## src/rtl/mul_ctrl.sv

```systemverilog
`default_nettype none
// ============================================================================
// Module   : mul_ctrl
// Brief    : Two-stage RV32M multiply wrapper around a combinational multiplier
//            (operand extension in S1, result word select in S2).
// Revision : 1.0 - initial release
// ============================================================================
module mul_ctrl #(
  parameter int XLEN = 32
) (
  input  logic              clk,
  input  logic              rst,
  input  logic              flush,
  input  logic              in_valid,
  output logic              in_ready,
  input  logic [1:0]        in_op,
  input  logic [XLEN-1:0]   in_rs1,
  input  logic [XLEN-1:0]   in_rs2,
  input  logic [4:0]        in_rd,
  output logic [XLEN:0]     mul_x,
  output logic [XLEN:0]     mul_y,
  input  logic [2*XLEN+1:0] mul_z,
  output logic              out_valid,
  input  logic              out_ready,
  output logic [XLEN-1:0]   out_data,
  output logic [4:0]        out_rd,
  output logic              busy
);

  localparam logic [1:0] c_OP_MUL   = 2'b00;
  localparam logic [1:0] c_OP_MULH  = 2'b01;
  localparam logic [1:0] c_OP_MULHU = 2'b11;

  logic            r_valid1;
  logic [1:0]      r_op1;
  logic [4:0]      r_rd1;
  logic [XLEN:0]   r_x1;
  logic [XLEN:0]   r_y1;
  logic            r_valid2;
  logic [XLEN-1:0] r_data2;
  logic [4:0]      r_rd2;

  logic w_s2_ready;
  logic w_s1_adv;
  logic w_s1_load;
  logic w_sx;
  logic w_sy;
  logic w_z_unused;

  assign w_s2_ready = !r_valid2 | out_ready;
  assign w_s1_adv   = r_valid1 & w_s2_ready;
  assign in_ready   = !flush & (!r_valid1 | w_s2_ready);
  assign w_s1_load  = in_valid & in_ready;

  assign w_sx = (in_op != c_OP_MULHU);
  assign w_sy = (in_op == c_OP_MUL) | (in_op == c_OP_MULH);

  // The two guard bits of the 66-bit product never reach the result.
  assign w_z_unused = ^mul_z[2*XLEN+1:2*XLEN];

  always_ff @(posedge clk or posedge rst) begin
    if (rst) begin
      r_valid1 <= 1'b0;
      r_valid2 <= 1'b0;
    end else if (flush) begin
      r_valid1 <= 1'b0;
      r_valid2 <= 1'b0;
    end else begin
      if (w_s1_load)
        r_valid1 <= 1'b1;
      else if (w_s1_adv)
        r_valid1 <= 1'b0;
      if (w_s2_ready)
        r_valid2 <= w_s1_adv;
    end
  end

  always_ff @(posedge clk or posedge rst) begin
    if (rst) begin
      r_op1 <= '0;
      r_rd1 <= '0;
      r_x1  <= '0;
      r_y1  <= '0;
    end else if (w_s1_load) begin
      r_op1 <= in_op;
      r_rd1 <= in_rd;
      r_x1  <= {w_sx & in_rs1[XLEN-1], in_rs1};
      r_y1  <= {w_sy & in_rs2[XLEN-1], in_rs2};
    end
  end

  // Skip the S2 update on a flush; the contents are dead anyway.
  always_ff @(posedge clk or posedge rst) begin
    if (rst) begin
      r_data2 <= '0;
      r_rd2   <= '0;
    end else if (w_s1_adv & !flush) begin
      r_data2 <= (r_op1 == c_OP_MUL) ? mul_z[XLEN-1:0] : mul_z[2*XLEN-1:XLEN];
      r_rd2   <= r_rd1;
    end
  end

  assign mul_x     = r_x1;
  assign mul_y     = r_y1;
  assign out_valid = r_valid2;
  assign out_data  = r_data2;
  assign out_rd    = r_rd2;
  assign busy      = r_valid1 | r_valid2;

endmodule
`default_nettype wire

```

## config.mk

```make
export PLATFORM = ihp-sg13g2
export DESIGN_NAME = mul_ctrl
export DESIGN_NICKNAME = d
export VERILOG_FILES = /design/src/rtl/mul_ctrl.sv
export SDC_FILE = /design/constraint.sdc
export NUM_CORES = 1
export LEC_CHECK = 0
export ABC_AREA = 1
export BUFFER_PORTS_ARGS = -buffer_cell sg13g2_buf_4
export CORE_MARGIN = 20
export CORE_UTILIZATION = 45
export CTS_CLUSTER_DIAMETER = 40
export CTS_CLUSTER_SIZE = 7
export DETAILED_ROUTE_END_ITERATION = 8
export HOLD_SLACK_MARGIN = 0.03
export PLACE_DENSITY = 0.78
export SLEW_MARGIN = 15
export SYNTH_ARGS = -nofsm -noshare
export SYNTH_HDL_FRONTEND = slang
export SYNTH_SLANG_ARGS = --single-unit
export TNS_END_PERCENT = 10
```

## constraint.sdc

```tcl
create_clock -name clk -period 4.25 [get_ports clk]
set_input_delay 1.275 -clock clk [delete_from_list [all_inputs] [get_ports clk]]
set_output_delay 1.275 -clock clk [all_outputs]
set_load 0.01 [all_outputs]
```

==> metrics.txt, run 1 <==
synthesized instance count 543; syn nets between 600 and 700; initial core utilization between 40% and 50%; Leakage just under 600 nW; final setup margin 1.36 ns; Slew headroom between 80% and 90%; Setup WS pre-CTS 1.35 ns; synthesized area per cell 18.5 um^2; setup bufs post-CTS 0; Tcrit/Tclk final between 60% and 70%; Ports ~250; Syn. warnings 1; post-synthesis sequential area ratio 54.7%; Row Count 38; power density cells 220 mW/mm^2; Metal3 WL post-DR 11.7 mm; # setup viols final 0; Final Cell Area 0.0141 mm^2; Clock transition at path regs 0.03 ns; XOR/XNOR Fraction of Synth Area 0%; die area 0.0358 mm^2; Worst Path Max Fanout 2; Sink Count 112; GRT Overall Usage 9.23%; Post-CTS Resized 0; PortBufs ~250; Syn Std Cell Area 0.0100 mm^2; H-tree levels 4; area grow syn2layout 40.7%; vias in the first global route 5141; pin count of the biggest net entering global routing 17; Tmin final 2.89 ns; Metal4 Wirelength 246 um; drt wl/cell 29.5 um; via density per instance roughly 5.7; Die X 189 um; HPWL Detailed 20.9 mm; antenna-violating nets left 0; outcome complete, but fails checks; core footprint between 0.02 and 0.025 mm^2; CP endpoint kind output pin; maximum clock frequency between 0.3 and 0.4 GHz; DRT Metal2 WL approximately 13 mm; simple-gate portion of the synthesized area between 20% and 30%; total vias in the final route 4780; Yosys cell types 17; final core occ 66.0%; CTS root buf buf_8; RSZ-0062 raised after global routing no; Setup Crit Path Kind in2out; RD Place Congestion 0.605; violated checks max-fanout violations; ANT cells 0; placement-stage cell area 0.0134 mm^2; Overflow after GRT 0; Slew @ Worst Pin 0.365 ns; post-synthesis register bit count 112; Worst Clk Skew 0.00964 ns; total negative slack 0 ns; WL final 24.6 mm; CP startpoint kind input pin; DRC 0; layout cell share with drive strength beyond 1 48.5%; crit path DAT 1.62 ns; Max Slew Vio Count 0; Compound-Gate Fraction of Synth Area 6.61%; Nets 979; first-pass GRT wire length about 37 mm; worst vdd ir 4.18 mV; CP Data Required Time 2.97 ns; Post-CTS Hold Fix Bufs 0; max cap viols 0; Fin. Hold Viols 0; initial drt markers 181; max-fanout violation count 1; largest family of logic cells by synthesized area simple AND/OR/NAND/NOR gates; worst min path class reg2reg; CTS Buf Count 17; Tapcells 0; mux cell area share after synthesis 0%; initial antenna violation count 0; clock insertion delay at the later pin of the skew report 0.30 ns; CTS tree built; Die Y 189 um; Pre-Repair DR Iteration Count 4; clock buffer depth 2
==> sequential cells by signal, indices dropped and copies added (netlist names) <==
register,cells
mul_x,33
mul_y,33
out_data,32
out_rd,5
r_rd1,5
r_op1,2
out_valid,1
r_valid1,1
==> per-layer routing <==
layer	track usage, %	share of wire [%]	vias up
Metal5	0	0	-
Metal4	0.161	1.0	0
Metal3	15.1	47	53
Metal2	22.4	52	2219
Metal1	-	-	2508
==> final timing paths <==
check / end / slack [ns] / cells after the start / startpoint
max in group asynchronous: mul_y[8]$_DFFE_PP0P_ / 2.16 / 5 / rst
min in group asynchronous: r_op1[0]$_DFFE_PP0P_ / 1.30 / 2 / rst
max: in_ready / 1.36 / 4 / out_ready
min reg2reg: r_rd1[1]$_DFFE_PP0P_ / 0.29 / 2 / r_rd1[1]$_DFFE_PP0P_
max reg2reg: out_data[13]$_DFFE_PP0P_ / 2.76 / 8 / r_op1[0]$_DFFE_PP0P_
min: r_rd1[1]$_DFFE_PP0P_ / 0.29 / 2 / r_rd1[1]$_DFFE_PP0P_
==> Yosys cell counts, drive strengths merged <==
cell | n | share of area (%)
a21oi | 68 | 6.2
buf | 49 | 8.0
dfrbpq | 112 | 55
inv | 12 | 0.69
nand2 | 153 | 16
nand3 | 3 | 0.27
nand4 | 73 | 7.9
nor2 | 34 | 2.5
nor2b | 33 | 3.0
nor3 | 1 | 0.16
o21ai | 5 | 0.45
==> kinds of logic (layout without fill, tap and decap cells) <==
logic type,Yosys count,after routing
AOI/OAI and AO/OA,73,73
buffers and inverters,61,353
DFF,112,112
and+or+nand+nor,297,297
==> power breakdown <==
part | switching [mW] | internal, mW
combinational | 0.245 | 0.301
clock | 0.290 | 0.564
sequential | 0.0716 | 1.62
==> worst max-delay path: stages <==
cell and delay (ns):
buf_4 0.06, nor2_1 0.10, a21oi_1 0.09, buf_4 0.09
==> layout by cell type, fill, tap and decap left out, drive strengths merged <==
cell,instances
nand2,153
o21ai,5
nand3,3
nor2,34
nor3,1
buf,341
dfrbpq,112
nor2b,33
inv,12
a21oi,68
nand4,73
==> area by class of cell <==
type | count | area [um^2]
timing repair buffer | 324 | 4130
fill | 1015 | 7270
inverter | 12 | 68.9
multi-input combinational | 370 | 3670
sequential | 112 | 5490
clock buffer | 17 | 749
==> through the flow <==
stage / power (mW) / instances / hold WS (ns)
4_1_cts: 3.12 / 835 / 0.288
5_1_grt: 3.21 / 835 / 0.297
2_1_floorplan: 1.94 / 543 / 0.268
3_5_place_dp: 2.26 / 818 / 0.280
6_report: 3.10 / 835 / 0.285
3_3_place_gp: 2.24 / 818 / 0.278
No activity file was read; power rests on OpenSTA's default activity.
==> inputs of run 2 (changes only) <==
Settings changed: PLACE_DENSITY 0.78 to 0.81.
Clock period 4.25 ns to 2.5 ns, I/O delays scaled along.
==> metrics.txt, run 2 (synthesis results as in run 1) <==
outcome complete, but fails checks; violated checks max-fanout violations; clock buffer depth 2 (unchanged); total vias in the final route 4736 (-0.92%); Max stage delay on crit path 0.10 ns (about the same); max-fanout violation count 1 (unchanged); initial drt markers 184 (+1.7%); WL final 24.5 mm (-0.45%); CTS tree built; GRT Overall Usage 9.15% (-0.076 points); reg2reg start out_valid$_DFFE_PP0P_; Overflow after GRT 0 (unchanged); core footprint 0.0214 mm^2 (unchanged); Pwr Total 5.26 mW (+70%); # setup viols final 0 (unchanged); Crit. path cell count 4 (unchanged); max cap viols 0 (unchanged); Worst path slowest cell nor2_1; Leakage 583 nW (-0.44%); Sink Count 112 (unchanged); Post-CTS Resized 0 (unchanged); Worst Clk Skew 0.00423 ns (-0.00540 ns); PortBufs 245 (unchanged); Buf/Inv on CP 2 (unchanged); Row Count 38 (unchanged); Worst Path Max Fanout 2 (unchanged); Clock transition at path regs 0.03 ns (about the same); CP Data Required Time 1.75 ns (-1.22 ns); critical path cell sequence buf_4 > nor2_1 > a21oi_1 > buf_4; CTS Buf Count 17 (unchanged); total negative slack 0 ns (unchanged); via density per instance 5.60 (-2.1%); DRC 0 (unchanged); worst vdd ir 3.56 mV (-15%); Slew @ Worst Pin 0.326 ns (-0.0391 ns); clock insertion delay at the later pin of the skew report 0.30 ns (about the same); Reg2Reg Depth 6 (-2); most common library cell in the layout ignoring fill and taps buf_4; antenna-violating nets left 0 (unchanged); final core occ 66.3% (+0.37 points); Nets 989 (+1.0%); setup bufs post-CTS 0 (unchanged); ANT cells 0 (unchanged); Die X 189 um (unchanged); initial antenna violation count 0 (unchanged); Ports 248 (unchanged); Tapcells 0 (unchanged); layout cell share with drive strength beyond 1 48.4% (-0.10 points); drt wl/cell 29.0 um (-1.6%); Pre-Repair DR Iteration Count 4 (unchanged); Post-CTS Hold Fix Bufs 0 (unchanged); Worst R2R Setup Slack 1.09 ns (-1.67 ns); most frequent cells in the layout buf_4, nand2_2, dfrbpq_1; crit path from out_ready; RSZ-0062 raised after global routing no; Slew headroom 87.0% (+1.6 points); maximum clock frequency 0.540 GHz; Die Y 189 um (unchanged); Setup Crit Path Kind in2out; HPWL Detailed 21.0 mm (+0.27%); H-tree levels 4 (unchanged); Reg-to-Reg End mul_y[5]$_DFFE_PP0P_; worst min path class reg2reg; first-pass GRT wire length 37.3 mm (-0.54%); Fin. Hold Viols 0 (unchanged); vias in the first global route 5141 (unchanged); crit path DAT 1.10 ns (-0.52 ns); most used cell, CP buf_4; die area 0.0358 mm^2 (unchanged); Critical Path Sink in_ready; CTS root buf buf_8; Tcrit/Tclk final between 70% and 80%; CP top delay family buffers and inverters; RD Place Congestion 0.601 (-0.74%); CP endpoint kind output pin; power density cells 371 mW/mm^2 (+69%); Max Slew Vio Count 0 (unchanged); Tmin final roughly 1.9 ns; pin count of the biggest net entering global routing 17 (unchanged); initial core utilization 46.9% (unchanged); area grow syn2layout 41.4%; CP startpoint kind input pin
[run 2: through the flow]
step                      worst slack, ns  cell area, um^2  std cells  hold slack [ns]
after CTS                           0.643            14200        845            0.288
after global routing                0.591            14200        845            0.303
after detailed placement            0.467            13400        828            0.279
after floorplan                     0.561            10000        543            0.268
after global placement              0.531            13400        828            0.278
final                               0.648            14200        845            0.286
[run 2: layout make-up]
| class | count | area, um^2 |
|---|---|---|
| clock buffer | 17 | 749 |
| fill | 1014 | 7190 |
| inverter | 12 | 70.8 |
| multi-input combinational | 370 | 3670 |
| sequential | 112 | 5490 |
| timing repair buffer | 334 | 4210 |
[run 2: worst min-delay path by stage]
stage | startpoint | end | slack, ns | depth (start not counted)
floorplan | r_rd1[0]$_DFFE_PP0P_ | r_rd1[0]$_DFFE_PP0P_ | 0.27 | 2
global placement | r_rd1[0]$_DFFE_PP0P_ | r_rd1[0]$_DFFE_PP0P_ | 0.28 | 2
detailed placement | r_rd1[4]$_DFFE_PP0P_ | r_rd1[4]$_DFFE_PP0P_ | 0.28 | 2
CTS | r_rd1[4]$_DFFE_PP0P_ | r_rd1[4]$_DFFE_PP0P_ | 0.29 | 2
global route | mul_y[20]$_DFFE_PP0P_ | mul_y[20]$_DFFE_PP0P_ | 0.30 | 2
finish | r_rd1[4]$_DFFE_PP0P_ | r_rd1[4]$_DFFE_PP0P_ | 0.29 | 2
[run 2: per-layer routing]
metal	track usage (%)	routed length, um
Metal3	14.8	11400
Metal2	22.4	12700
Metal5	0	0
Metal4	0.235	400
[run 2: tightest hold or removal path, cell delays in order (launching register included)]
cell      delay [ns]
dfrbpq_1        0.18
nand2_2         0.04
nand2_2         0.03
[run 2: power breakdown]
group	internal, mW	switching [mW]
combinational	0.514	0.419
clock	0.957	0.481
sequential	2.76	0.123
